File: src/rtl/alu4_seq_if.sv
// rtl/alu4_seq_if.sv - instruction and response valid/ready channels of alu4_seq
`timescale 1ns/1ps
interface alu4_seq_if #(
   parameter int WIDTH = 4,
   parameter int AW    = 2
);
   logic             in_valid;
   logic             in_ready;
   logic [2:0]       in_op;
   logic [AW-1:0]    in_ra;
   logic [AW-1:0]    in_rb;
   logic             in_imm_en;
   logic [WIDTH-1:0] in_imm;
   logic [AW-1:0]    in_rd;
   logic             in_wb_en;

   logic             out_valid;
   logic             out_ready;
   logic [WIDTH-1:0] out_result;
   logic [3:0]       out_flags;
   logic [AW-1:0]    out_rd;

   modport master (
      output in_valid, in_op, in_ra, in_rb, in_imm_en, in_imm, in_rd, in_wb_en,
      input  in_ready,
      input  out_valid, out_result, out_flags, out_rd,
      output out_ready
   );

   modport slave (
      input  in_valid, in_op, in_ra, in_rb, in_imm_en, in_imm, in_rd, in_wb_en,
      output in_ready,
      output out_valid, out_result, out_flags, out_rd,
      input  out_ready
   );
endinterface

File: src/rtl/alu4_seq.sv
// rtl/alu4_seq.sv - operand sequencer, register file and writeback around the combinational alu4
`timescale 1ns/1ps
module alu4_seq #(
   parameter int  WIDTH    = 4,
   parameter int  NUM_REGS = 4,
   localparam int AW       = $clog2(NUM_REGS)
) (
   input  logic             clk,
   input  logic             reset_n,
   alu4_seq_if.slave        bus,
   output logic [WIDTH-1:0] alu_a,
   output logic [WIDTH-1:0] alu_b,
   output logic [2:0]       alu_op,
   input  logic [WIDTH-1:0] alu_result,
   input  logic             alu_c,
   input  logic             alu_n,
   input  logic             alu_z,
   input  logic             alu_v,
   input  logic [AW-1:0]    dbg_sel,
   output logic [WIDTH-1:0] dbg_data
);

   typedef enum logic [1:0] {
      S_IDLE = 2'd0,
      S_EXEC = 2'd1,
      S_RESP = 2'd2
   } state_t;

   state_t           state;
   state_t           state_nx;
   logic [WIDTH-1:0] regs [NUM_REGS];
   logic [AW-1:0]    rd_q;
   logic             wb_en_q;
   logic             accept;

   assign accept   = (state == S_IDLE) && bus.in_valid;
   assign dbg_data = regs[dbg_sel];

   always_ff @(posedge clk or negedge reset_n) begin
      if (!reset_n) begin
         state <= S_IDLE;
      end else begin
         state <= state_nx;
      end
   end

   always_comb begin
      state_nx     = state;
      bus.in_ready = 1'b0;
      case (state)
         S_IDLE: begin
            bus.in_ready = 1'b1;
            if (bus.in_valid) state_nx = S_EXEC;
         end
         S_EXEC: state_nx = S_RESP;
         S_RESP: if (bus.out_ready) state_nx = S_IDLE;
         default: state_nx = S_IDLE;
      endcase
   end

   // Operands are read only in IDLE, after any writeback, so no forwarding is needed.
   always_ff @(posedge clk or negedge reset_n) begin
      if (!reset_n) begin
         alu_a          <= '0;
         alu_b          <= '0;
         alu_op         <= '0;
         rd_q           <= '0;
         wb_en_q        <= 1'b0;
         bus.out_valid  <= 1'b0;
         bus.out_result <= '0;
         bus.out_flags  <= '0;
         bus.out_rd     <= '0;
         for (int i = 0; i < NUM_REGS; i++) regs[i] <= '0;
      end else begin
         if (accept) begin
            alu_a   <= regs[bus.in_ra];
            alu_b   <= bus.in_imm_en ? bus.in_imm : regs[bus.in_rb];
            alu_op  <= bus.in_op;
            rd_q    <= bus.in_rd;
            wb_en_q <= bus.in_wb_en;
         end
         if (state == S_EXEC) begin
            bus.out_result <= alu_result;
            bus.out_flags  <= {alu_n, alu_z, alu_c, alu_v};
            bus.out_rd     <= rd_q;
            bus.out_valid  <= 1'b1;
            if (wb_en_q) regs[rd_q] <= alu_result;
         end
         if ((state == S_RESP) && bus.out_ready) begin
            bus.out_valid <= 1'b0;
         end
      end
   end

endmodule
File: src/flat_wrapper.sv
// flat-port wrapper written by rule: the top's interface ports become plain ports
module alu4_seq_flat 
#(
   parameter int  WIDTH    = 4,
   parameter int  NUM_REGS = 4,
   localparam int AW       = $clog2(NUM_REGS)
)
  (clk, reset_n, alu_a, alu_b, alu_op, alu_result, alu_c, alu_n, alu_z, alu_v, dbg_sel, dbg_data, bus_in_valid, bus_in_op, bus_in_ra, bus_in_rb, bus_in_imm_en, bus_in_imm, bus_in_rd, bus_in_wb_en, bus_in_ready, bus_out_valid, bus_out_result, bus_out_flags, bus_out_rd, bus_out_ready);
  alu4_seq_if #(.WIDTH(WIDTH)) bus_i ();
  input  logic clk;
  input  logic reset_n;
  output logic [WIDTH-1:0] alu_a;
  output logic [WIDTH-1:0] alu_b;
  output logic [2:0] alu_op;
  input  logic [WIDTH-1:0] alu_result;
  input  logic alu_c;
  input  logic alu_n;
  input  logic alu_z;
  input  logic alu_v;
  input  logic [AW-1:0] dbg_sel;
  output logic [WIDTH-1:0] dbg_data;
  input wire logic [$bits(bus_i.in_valid)-1:0] bus_in_valid;
  input wire logic [$bits(bus_i.in_op)-1:0] bus_in_op;
  input wire logic [$bits(bus_i.in_ra)-1:0] bus_in_ra;
  input wire logic [$bits(bus_i.in_rb)-1:0] bus_in_rb;
  input wire logic [$bits(bus_i.in_imm_en)-1:0] bus_in_imm_en;
  input wire logic [$bits(bus_i.in_imm)-1:0] bus_in_imm;
  input wire logic [$bits(bus_i.in_rd)-1:0] bus_in_rd;
  input wire logic [$bits(bus_i.in_wb_en)-1:0] bus_in_wb_en;
  output wire logic [$bits(bus_i.in_ready)-1:0] bus_in_ready;
  output wire logic [$bits(bus_i.out_valid)-1:0] bus_out_valid;
  output wire logic [$bits(bus_i.out_result)-1:0] bus_out_result;
  output wire logic [$bits(bus_i.out_flags)-1:0] bus_out_flags;
  output wire logic [$bits(bus_i.out_rd)-1:0] bus_out_rd;
  input wire logic [$bits(bus_i.out_ready)-1:0] bus_out_ready;
  assign bus_i.in_valid = bus_in_valid;
  assign bus_i.in_op = bus_in_op;
  assign bus_i.in_ra = bus_in_ra;
  assign bus_i.in_rb = bus_in_rb;
  assign bus_i.in_imm_en = bus_in_imm_en;
  assign bus_i.in_imm = bus_in_imm;
  assign bus_i.in_rd = bus_in_rd;
  assign bus_i.in_wb_en = bus_in_wb_en;
  assign bus_in_ready = bus_i.in_ready;
  assign bus_out_valid = bus_i.out_valid;
  assign bus_out_result = bus_i.out_result;
  assign bus_out_flags = bus_i.out_flags;
  assign bus_out_rd = bus_i.out_rd;
  assign bus_i.out_ready = bus_out_ready;
  alu4_seq #(.WIDTH(WIDTH), .NUM_REGS(NUM_REGS)) u_core (.clk(clk), .reset_n(reset_n), .bus(bus_i), .alu_a(alu_a), .alu_b(alu_b), .alu_op(alu_op), .alu_result(alu_result), .alu_c(alu_c), .alu_n(alu_n), .alu_z(alu_z), .alu_v(alu_v), .dbg_sel(dbg_sel), .dbg_data(dbg_data));
endmodule
File: config.mk
export PLATFORM = ihp-sg13g2
export DESIGN_NAME = alu4_seq_flat
export DESIGN_NICKNAME = d
export VERILOG_FILES = /design/src/rtl/alu4_seq_if.sv /design/src/rtl/alu4_seq.sv /design/src/flat_wrapper.sv
export SDC_FILE = /design/constraint.sdc
export NUM_CORES = 1
export LEC_CHECK = 0
export BUFFER_PORTS_ARGS = -buffer_cell sg13g2_buf_2
export CORE_MARGIN = 24
export CORE_UTILIZATION = 35
export DETAILED_ROUTE_END_ITERATION = 12
export GPL_TIMING_DRIVEN = 1
export HOLD_SLACK_MARGIN = 0.12
export SYNTH_ARGS = -nofsm -noshare
export SYNTH_HDL_FRONTEND = slang
export SYNTH_SLANG_ARGS = --single-unit
File: constraint.sdc
create_clock -name clk -period 0.95 [get_ports clk]
set_input_delay 0.0475 -clock clk [delete_from_list [all_inputs] [get_ports clk]]
set_output_delay 0.0475 -clock clk [all_outputs]
set_load 0.01 [all_outputs]
==> results by group, run 1 <==
Status
  • Status: finished clean

Routing
  • Routed Antenna Nets: 0
  • WL per Instance: 32.80 um
  • Initial DRT Pass Iterations: 4
  • Avg Vias per Cell: 5.973
  • Vias: 1326
  • DRC errors left: 0
  • DR iter-0 viols: 97
  • Total wire length: 7.281 mm

Setup path
  • Startpoint Class: flop
  • Cell family with most CP delay: simple AND/OR/NAND/NOR gates
  • Crit path buf inv count: 1
  • Worst setup EP type: flop
  • Max FO, Critical Path: 5
  • Critical Path AT: 1040 ps
  • Critical Path RT: 1070 ps
  • Slowest cell on crit path: dfrbpq_1
  • Critical path cell sequence: nand2b_1, nor3_2, buf_8, mux2_1
  • Critical Path Max Stage Delay: 220 ps
  • Kind of critical path: reg2reg

Synthesis
  • Syn nets: 153
  • Count of different cell masters after synthesis: 17
  • Synth top area share: 0.5820
  • Synthesis Warnings: 1
  • Area leader, netlist: dfrbpq_1
  • Mapped Cells: ~120
  • Top cells by area, synth: dfrbpq_1, mux2_1, mux4_1
  • Synth Register Bits: 43
  • Mapped Area: 3620 um^2
  • Seq/Total Area, Yosys: 0.5820
  • Avg Synthesized Cell Area: 29.19 um^2

STA
  • Slew @ Worst Pin: 237.5 ps
  • Fmax: ~1100 MHz
  • Final hold slack: 153.8 ps
  • Endpoints failing hold: 0
  • Setup ws final: 26.43 ps
  • Max Slew Vio Count: 0
  • Clock period minus worst slack: 923.6 ps
  • Max-fanout violation count: 0
  • Final Cycle Share: 0.9722
  • Worst rel slew slack: 0.9053
  • Worst clock skew: approximately 4.9 ps
  • Finish-stage setup viols: 0

Die
  • Die footprint: 22410 um^2
  • Chip Height: 149.7 um
  • Total I/O pin count: 56
  • Initial Util: 0.3637
  • Row cnt: 26
  • Core area: between 9000 and 10000 um^2
  • Well Taps: 0
  • Die Width: 149.7 um

Final layout
  • Layout fillers: roughly 560
  • Share of layout cells above drive strength 1: 0.3514
  • ANT cells: 0
  • Final Net Count: 248
  • Area Overhead vs Synth: 29.47%

GRT
  • GR Util All Layers: 0.04616
  • Total gr overflow: 0
  • Largest net degree at the start of global routing: 9
  • Vias in the first global route: 1432
  • Global-route wire length before repair: around 11 mm
  • Initial antenna violation count: 0

Pwr
  • Logic pwr share: 0.285
  • Pwr Density: 1456 nW/um^2
  • Sw frac: 0.2286
  • Clock power share: 0.114
  • Power Internal: 5265 uW
  • Worst VDD drop: 9.675 mV
  • Leak: 0.3645 uW
  • Sequential share of power: 0.602
  • Sw power: about 1600 uW

Placed design
  • Routability cong.: 0.4916
  • Worst slack at placement: about 17 ps
  • Hpwl dp: approximately 5.8 mm
  • Port buffer count: 55

Clock tree
  • H-tree levels: 3
  • CTS tree: done
  • Reg clk slew, reported paths: 40 ps
  • # clock sinks: 43
  • CTS buffer count: 9
  • Clk root buf: buf_4
  • Clock Tree Buf Depth: 2
  • Worst skew pair latency: roughly 230 ps

Worst hold path
  • Worst Hold Class: in2reg

Run
  • MaxCap Viol Count: 0
==> synthesized netlist by cell type <==
master	instances
a21oi_1	1
and4_1	2
buf_1	2
buf_2	1
buf_4	4
dfrbpq_1	43
inv_1	3
mux2_1	39
mux2_2	4
mux4_1	12
nand2_1	1
nand2_2	1
nand2b_1	3
nor2_1	2
nor2b_2	1
nor3_2	2
o21ai_1	3
==> placed cells by master (no fill, tap or decap) <==
cell	synthesis	routed
buf_2	1	57
dfrbpq_1	43	43
mux2_1	39	39
dlygate4sd3_1	0	21
mux4_1	12	12
buf_1	2	11
buf_4	4	9
inv_1	3	8
mux2_2	4	4
nand2b_1	3	3
o21ai_1	3	3
nor2_1	2	2
and4_2	0	2
nor3_2	2	2
buf_8	0	2
nor2b_2	1	1
a21oi_1	1	1
nand2_2	1	1
nand2_1	1	1
==> area by class of cell <==
class                   instances  area, um^2  share of cell area
inverters                       3       16.33            0.003484
repair buffers                 91       987.0              0.2106
flip-flops and latches         43        2107              0.4495
clock buffers                   9       130.6             0.02787
clock inverters                 5       27.22            0.005807
multi-input cells              71        1419              0.3027
==> worst register-to-register path, stage delays in order (launching register included) <==
cell,delay [ps]
dfrbpq_1,220
nand2b_1,180
nor3_2,150
buf_8,110
mux2_1,150
==> path summary, 6_finish.rpt <==
check                                                 start                               end  slack, ps  cells after the start
min in group asynchronous                           reset_n       u_core.regs[13]$_DFFE_PN0P_        420                      2
max in group asynchronous                           reset_n       u_core.alu_b[2]$_DFFE_PN0P_        220                      3
min reg2reg                u_core.bus.out_rd[1]$_DFFE_PN0P_  u_core.bus.out_rd[1]$_DFFE_PN0P_        290                      2
max reg2reg                     u_core.state[1]$_DFFE_PN0P_        u_core.regs[5]$_DFFE_PN0P_         30                      4
min                                           bus_in_imm_en       u_core.alu_b[3]$_DFFE_PN0P_        150                      3
max                             u_core.state[1]$_DFFE_PN0P_        u_core.regs[5]$_DFFE_PN0P_         30                      4
==> power groups by stage <==
stage | combinational, uW | sequential (uW) | clock (uW)
6_report | 1940 | 4110 | 776
5_1_grt | 2110 | 4200 | 872
4_1_cts | 1960 | 4120 | 796
3_5_place_dp | 1900 | 4140 | 0
3_3_place_gp | 1880 | 4110 | 0
2_1_floorplan | 1130 | 4080 | 0
==> what timing repair did <==
action,4_1_cts,5_1_grt
endpoints found under the setup margin,2,16
hold buffers,21,0
pin swaps,1,2
gates resized for setup,0,2
endpoints found under the hold margin,37,0
setup buffers,0,2
==> registers in the layout, indices dropped and copies added, names as in the netlist <==
register	cells
u_core.bus.out_valid	1
u_core.bus.out_result	4
u_core.alu_op	3
u_core.rd_q	2
u_core.alu_b	4
u_core.regs	16
u_core.bus.out_flags	4
u_core.wb_en_q	1
u_core.alu_a	4
u_core.bus.out_rd	2
u_core.state	2
==> metal layers <==
metal / up-vias / global-route usage / routed length (um)
Metal4: 0 / 0 / 22
Metal1: 706 / - / -
Metal2: 612 / 0.1220 / 4241
Metal5: - / 0 / 0
Metal3: 8 / 0.06892 / 3016
==> kinds of logic after synthesis <==
group,count (synthesis),share of synthesized area
flip-flops,43,0.5820
AO/OA/AOI/OAI,4,0.01003
multiplexers,55,0.3439
buffers and inverters,10,0.02707
AND/OR/NAND/NOR,12,0.03709
==> per-stage QoR <==
stage | setup TNS [ps] | total power [uW] | cells | instance area, um^2 | util
2_1_floorplan | 0 | 5216 | 124 | 3620 | -
3_3_place_gp | 0 | 5986 | 185 | 4135 | 0.4154
3_5_place_dp | 0 | 6040 | 185 | 4135 | 0.4154
4_1_cts | 0 | 6870 | 220 | 4636 | 0.4657
5_1_grt | -21.32 | 7181 | 222 | 4687 | 0.4708
6_report | 0 | 6825 | 222 | 4687 | 0.4708
No activity file was read; power rests on OpenSTA's default activity.
==> inputs of run 2 (changes only) <==
ABC_AREA = 1   (was unset)
==> run 2 against run 1 <==
Sequential cell count stayed put; design area is 7.2% higher; global-route usage is 0.47 points higher; clock skew is 1.4 ps higher; clock power is 1% higher; die area is 4.0% higher; utilization hardly changed; hold slack worse by 6.2 ps; sequential share of layout area is 3.0 points lower; fmax is 3.2% higher; combinational power is 3% lower; largest cell class unchanged.
==> results by group, run 2 <==
Status
  • Status: finished clean

GRT
  • Global-route wire length before repair: 13.16 mm (+22%)
  • GR Util All Layers: 0.05087 (+0.004705)
  • Global Route Metal2 Usage: 0.1174 (-0.004666)
  • Total gr overflow: 0 (unchanged)
  • Metal4 Use GR: 0 (unchanged)
  • Largest net degree at the start of global routing: 9 (unchanged)
  • Vias in the first global route: 2112 (+47%)
  • Initial antenna violation count: 0 (unchanged)
  • Metal3 Use GR: 0.08896 (+0.02005)
  • GR peak layer: Metal2

Die
  • Well Taps: 0 (unchanged)
  • Die Width: 152.7 um (+2.0%)
  • Initial Util: 0.3590 (-0.004666)
  • Row cnt: 27 (+3.8%)
  • Die footprint: 23310 um^2 (+4.0%)
  • Core area: 10680 um^2 (+7.3%)
  • Chip Height: 152.7 um (+2.0%)
  • Total I/O pin count: 56 (unchanged)

Clock tree
  • Clk root buf: buf_4
  • CTS buffer count: 9 (unchanged)
  • Clock Tree Buf Depth: 2 (unchanged)
  • H-tree levels: 3 (unchanged)
  • CTS tree: done
  • # clock sinks: 43 (unchanged)
  • Reg clk slew, reported paths: 50 ps (about the same)
  • Worst skew pair latency: 230 ps (about the same)

Synthesis
  • Mapped Area: 3834 um^2 (+5.9%)
  • Top_reg_cell synth: dfrbpq_1
  • Top cells by area, synth: dfrbpq_1, nand2_1, a21oi_1
  • Mapped Cells: 254 (+100%)
  • Top-count cell post-synth: nand2_1
  • Most frequent cells after synthesis: nand2_1, dfrbpq_1, inv_1
  • Synth top area share: 0.5495 (-0.03247)
  • Count of different cell masters after synthesis: 15 (-2)
  • Synthesis Warnings: 1 (unchanged)
  • Avg Synthesized Cell Area: 15.09 um^2 (-48%)
  • Area leader, netlist: dfrbpq_1
  • Seq/Total Area, Yosys: 0.5495 (-0.03247)
  • Synth Register Bits: 43 (unchanged)
  • Syn nets: 283 (+85%)

Final layout
  • Max FFs per register: 16 (unchanged)
  • Final Net Count: 388 (+56%)
  • Share of layout cells above drive strength 1: 0.2210 (-0.1304)
  • Multi-input gate area: 1470 um^2 (+3.6%)
  • Area Overhead vs Synth: 31.09%
  • Most frequent cells in the layout: nand2_1, buf_2, inv_1
  • Seq. cell area: 2108 um^2 (about the same)
  • ANT cells: 0 (unchanged)
  • Largest register by flop count: u_core.regs
  • Layout fillers: 648 (+15%)

Pwr
  • Pwr Density: 1337 nW/um^2 (-8.2%)
  • Logic pwr share: 0.281 (-0.004)
  • Sequential share of power: 0.602 (about the same)
  • Sw power: 1817 uW (+16%)
  • Sw frac: 0.2704 (+0.04182)
  • Clock power share: 0.117 (+0.003)
  • Power Internal: 4903 uW (-6.9%)
  • Leak: 0.3807 uW (+4.4%)
  • Worst VDD drop: 19.99 mV (+110%)
  • Tot Pwr: 6720 uW (-1.5%)

STA
  • Finish-stage setup viols: 0 (unchanged)
  • RSZ-0062 raised after global routing: yes
  • Clock period minus worst slack: 894.5 ps (-29.02 ps)
  • Worst rel slew slack: 0.9070 (+0.001680)
  • Slew @ Worst Pin: 233.3 ps (-4.210 ps)
  • Endpoints failing hold: 0 (unchanged)
  • Total Neg Setup Slack: 0 ps (unchanged)
  • Max Slew Vio Count: 0 (unchanged)
  • Max-fanout violation count: 0 (unchanged)
  • Final Cycle Share: 0.9416 (-0.03055)
  • Fmax: 1118 MHz (+3.2%)
  • Worst clock skew: 6.323 ps (+1.432 ps)

Routing
  • Avg Vias per Cell: 5.464 (-8.5%)
  • WL per Instance: 23.89 um (-27%)
  • Metal4 wire length: 120 um (+450%)
  • Routed Antenna Nets: 0 (unchanged)
  • Total wire length: 8.648 mm (+19%)
  • Vias: 1978 (+49%)
  • Metal3 WL: 4.186 mm (+39%)
  • DRT Metal2 WL: 4.340 mm (+2.3%)
  • Initial DRT Pass Iterations: 4 (unchanged)
  • DR iter-0 viols: 118 (+22%)
  • DRC errors left: 0 (unchanged)

Run
  • MaxCap Viol Count: 0 (unchanged)

Placed design
  • Port buffer count: 55 (unchanged)
  • Hpwl dp: 6.856 mm (+19%)
  • Routability cong.: 0.5074 (+3.2%)

Setup path
  • Startpoint Class: flop
  • Max FO, Critical Path: 8 (+3)
  • Reg-to-Reg Start: u_core.state[0]$_DFFE_PN0P_
  • R2R setup slack: 60 ps (+30 ps)
  • R2R depth: 6 (+2)
  • Worst r2r dst: u_core.regs[1]$_DFFE_PN0P_
  • Kind of critical path: reg2reg
  • Critical Path AT: 990 ps (-50 ps)
  • Worst setup EP type: flop
  • Critical Path RT: 1040 ps (-30 ps)

Worst hold path
  • Worst Hold Class: in2reg
  • Worst Hold Path Cells: 4 (+1)
  • Hold_sp: bus_in_ra[0]
  • Hold Path End: u_core.alu_a[2]$_DFFE_PN0P_
run 2: changes by cell type after synthesis, moves of 12 or more:
cell     before  now
inv_1         3   38
o21ai_1       3   23
nand2_1       1   58
a21oi_1       1   34
nor2_1        2   16
mux4_1       12    0
mux2_1       39    8
run 2: timing repair:
item                       in CTS  in global routing
hold buffers                   22                  1
setup buffers                   0                  2
resized for setup               0                  5
hold endpoints to repair       42                  1
setup endpoints to repair       0                 25
run 2: how the worst max path moves through the flow:
stage / startpoint / endpoint / cells after the start
final: u_core.state[0]$_DFFE_PN0P_ / u_core.regs[1]$_DFFE_PN0P_ / 6
after global placement: u_core.state[0]$_DFFE_PN0P_ / u_core.regs[4]$_DFFE_PN0P_ / 6
after global routing: u_core.state[0]$_DFFE_PN0P_ / u_core.regs[1]$_DFFE_PN0P_ / 6
after detailed placement: u_core.state[0]$_DFFE_PN0P_ / u_core.regs[4]$_DFFE_PN0P_ / 6
after floorplan: u_core.state[0]$_DFFE_PN0P_ / u_core.regs[4]$_DFFE_PN0P_ / 6
after CTS: u_core.state[0]$_DFFE_PN0P_ / u_core.regs[7]$_DFFE_PN0P_ / 6
run 2: layout make-up:
| cell class | instances | share of cell area |
|---|---|---|
| Multi-Input combinational cell | 165 | 0.2924 |
| Clock buffer | 9 | 0.02599 |
| Inverter | 39 | 0.04260 |
| Clock inverter | 5 | 0.005415 |
| Sequential cell | 43 | 0.4195 |
| Timing Repair Buffer | 101 | 0.2141 |
run 2: cell families after synthesis:
group | count (synthesis) | synth area share
simple gates | 95 | 0.1945
compound gates | 62 | 0.1490
flops | 43 | 0.5495
mux | 8 | 0.03786
buf+inv | 46 | 0.06910
run 2: power by group through the flow:
stage | combinational [uW] | clock [uW] | sequential, uW
CTS | 1900 | 810 | 4050
detailed placement | 1840 | 0 | 4070
global route | 2160 | 881 | 4130
floorplan | 969 | 0 | 4040
global placement | 1810 | 0 | 4060
finish | 1890 | 784 | 4050
run 2: critical path, stage by stage (launching register included):
cell      delay [ps]
dfrbpq_2         200
inv_2             40
nor2_2           100
nand2_2           80
nor2_2            90
nand2_2          130
o21ai_1          120
run 2: routing by layer:
| metal | part of all wire | vias to the layer above |
|---|---|---|
| Metal4 | 0.014 | 0 |
| Metal2 | 0.50 | 889 |
| Metal1 | - | 1064 |
| Metal5 | 0 | - |
| Metal3 | 0.48 | 25 |
run 2: per-stage QoR:
step	worst slack, ps	instance area [um^2]	utilization	hold WS (ps)	std cells
final	55.45	5026	0.4706	147.6	362
after global routing	-24.86	5026	0.4706	154.1	362
after global placement	39.47	4445	0.4162	202.3	323
after CTS	11.79	4962	0.4647	132.6	359
after detailed placement	31.33	4445	0.4162	204.4	323
after floorplan	74.02	3834	-	128.4	254
==> inputs of run 3 (changes only) <==
REMOVE_ABC_BUFFERS = 1   (was unset)
==> run 3 against run 2 <==
Total power is 1.1% higher; worst setup slack worse by 53 ps; wire length rose by 1.5%; die area is the same; largest cell class unchanged; sequential cell count unchanged; critical path type unchanged; largest power group unchanged.
==> results by group, run 3 (synthesis results as in run 2) <==
Routing
  • Metal3 WL: 4.334 mm (+3.5%)
  • Avg Vias per Cell: 5.511 (+0.86%)
  • Initial DRT Pass Iterations: 4 (unchanged)
  • Vias: 2028 (+2.5%)
  • WL per Instance: 23.85 um (-0.15%)
  • Metal4 wire length: 125 um (+4.2%)
  • DRC errors left: 0 (unchanged)
  • Routed Antenna Nets: 0 (unchanged)
  • DR iter-0 viols: 145 (+23%)
  • Total wire length: 8.778 mm (+1.5%)
  • DRT Metal2 WL: 4.297 mm (-0.99%)

Placed design
  • Port buffer count: 55 (unchanged)
  • Hpwl dp: 6.847 mm (-0.13%)
  • Worst slack at placement: -26.40 ps (-57.73 ps)
  • Routability cong.: 0.4999 (-1.5%)

Worst hold path
  • Worst Hold Path Cells: 6 (+2)
  • Worst Hold Class: in2reg

Final layout
  • Commonest non-fill, non-tap cell in the layout: buf_2
  • Max FFs per register: 16 (unchanged)
  • Most frequent cells in the layout: buf_2, nand2_1, inv_1
  • ANT cells: 0 (unchanged)
  • Seq. cell area: 2108 um^2 (unchanged)
  • Area Overhead vs Synth: 32.94%
  • Layout fillers: 645 (-0.46%)
  • Share of layout cells above drive strength 1: 0.2337 (+0.01270)
  • Post-layout util: 0.4772 (+0.006626)
  • Largest register by flop count: u_core.regs
  • Final Net Count: 394 (+1.5%)
  • Multi-input gate area: 1473 um^2 (+0.25%)

Setup path
  • Critical Path AT: 1060 ps (+70 ps)
  • Cell family with most CP delay: simple AND/OR/NAND/NOR gates
  • R2R depth: 7 (+1)
  • Crit path depth: 7 (+1)
  • Kind of critical path: reg2reg
  • Max FO, Critical Path: 8 (unchanged)
  • Critical Path Max Stage Delay: 200 ps (about the same)
  • Slowest cell on crit path: dfrbpq_2
  • Critical Path RT: 1060 ps (+20 ps)
  • Critical path cell sequence: inv_2, nor2_2, nand2_2, nor3_2, buf_8, buf_1, o21ai_1
  • Crit path buf inv count: 3 (+2)
  • Worst setup EP type: flop
  • Startpoint Class: flop

STA
  • Clock period minus worst slack: 947.3 ps (+52.73 ps)
  • Slew @ Worst Pin: 216.3 ps (-17.01 ps)
  • Fmax: 1056 MHz (-5.6%)
  • Finish-stage setup viols: 0 (unchanged)
  • Endpoints failing hold: 0 (unchanged)
  • RSZ-0062 raised after global routing: yes
  • Worst clock skew: 9.478 ps (+3.154 ps)
  • Max-fanout violation count: 0 (unchanged)
  • Worst rel slew slack: 0.9137 (+0.006783)
  • Total Neg Setup Slack: 0 ps (unchanged)
  • Setup ws final: 2.726 ps (-52.73 ps)
  • Final Cycle Share: 0.9971 (+0.05550)
  • Max Slew Vio Count: 0 (unchanged)

Die
  • Row cnt: 27 (unchanged)
  • Core area: 10680 um^2 (unchanged)
  • Chip Height: 152.7 um (unchanged)
  • Total I/O pin count: 56 (unchanged)
  • Die Width: 152.7 um (unchanged)
  • Die footprint: 23310 um^2 (unchanged)
  • Well Taps: 0 (unchanged)
  • Initial Util: 0.3590 (unchanged)

Status
  • Status: finished clean

Clock tree
  • Reg clk slew, reported paths: 40 ps (about the same)
  • H-tree levels: 3 (unchanged)
  • Worst skew pair latency: 240 ps (about the same)
  • CTS buffer count: 9 (unchanged)
  • CTS tree: done
  • Clock Tree Buf Depth: 2 (unchanged)
  • # clock sinks: 43 (unchanged)
  • Clk root buf: buf_4

Run
  • MaxCap Viol Count: 0 (unchanged)

Pwr
  • Leak: 0.3774 uW (-0.89%)
  • Tot Pwr: 6797 uW (+1.1%)
  • Worst VDD drop: 12.23 mV (-39%)
  • Pwr Density: 1334 nW/um^2 (-0.26%)

GRT
  • Vias in the first global route: 2108 (-0.19%)
  • Global-route wire length before repair: 13.70 mm (+4.1%)
  • Largest net degree at the start of global routing: 9 (unchanged)
  • Total gr overflow: 0 (unchanged)
  • Initial antenna violation count: 0 (unchanged)
  • GR Util All Layers: 0.05327 (+0.002408)
## run 3: cell count changes in the layout (fill, tap and decap cells not counted), sizes merged
cell	before	now
buf	87	92
dlygate4sd3	23	24
## run 3: worst register-to-register path, delay by kind of cell, from the launching register on
kind | cells | stage delay [ps]
AND/OR/NAND/NOR | 3 | 350
AO/OA/AOI/OAI | 1 | 60
buffers and inverters | 3 | 220
flip-flops | 1 | 200
## run 3: repair_timing
action | in CTS | in global routing
hold buffers | 24 | 0
resized for setup | 2 | 5
setup buffers | 0 | 8
endpoints found under the setup margin | 9 | 35
pin swaps | 0 | 7
hold endpoints to repair | 42 | 0
## run 3: path summary, 6_finish.rpt
check / startpoint / to / slack [ps]
max: u_core.state[0]$_DFFE_PN0P_ / u_core.regs[5]$_DFFE_PN0P_ / 3
min: bus_in_rb[1] / u_core.alu_b[1]$_DFFE_PN0P_ / 200
max reg2reg: u_core.state[0]$_DFFE_PN0P_ / u_core.regs[5]$_DFFE_PN0P_ / 3
min reg2reg: u_core.bus.out_valid$_DFFE_PN0P_ / u_core.bus.out_valid$_DFFE_PN0P_ / 300
max in group asynchronous: reset_n / u_core.bus.out_result[3]$_DFFE_PN0P_ / 250
min in group asynchronous: reset_n / u_core.rd_q[1]$_DFFE_PN0P_ / 410
## run 3: final cells by class
type	count	area share
Clock buffer	9	0.02563
Inverter	39	0.04201
Timing Repair Buffer	107	0.2243
Sequential cell	43	0.4137
Multi-Input combinational cell	165	0.2891
Clock inverter	5	0.005340
## run 3: through the flow
| stage | hold slack, ps | cell area [um^2] | std cells |
|---|---|---|---|
| 3_5_place_dp | 203.6 | 4456 | 322 |
| 4_1_cts | 181.1 | 5015 | 360 |
| 3_3_place_gp | 203.3 | 4456 | 322 |
| 2_1_floorplan | 128.4 | 3783 | 247 |
| 6_report | 195.5 | 5097 | 368 |
| 5_1_grt | 190.9 | 5097 | 368 |
## run 3: per-layer routing
metal | GRT usage | part of all wire | up-vias
Metal5 | 0.0004532 | 0.0023 | -
Metal4 | 0 | 0.014 | 2
Metal3 | 0.08956 | 0.49 | 40
Metal2 | 0.1270 | 0.49 | 910
Metal1 | - | - | 1076
## run 3: where the power goes
| part | internal [uW] | switching (uW) |
|---|---|---|
| combinational | 930 | 1030 |
| sequential | 3640 | 415 |
| clock | 364 | 420 |
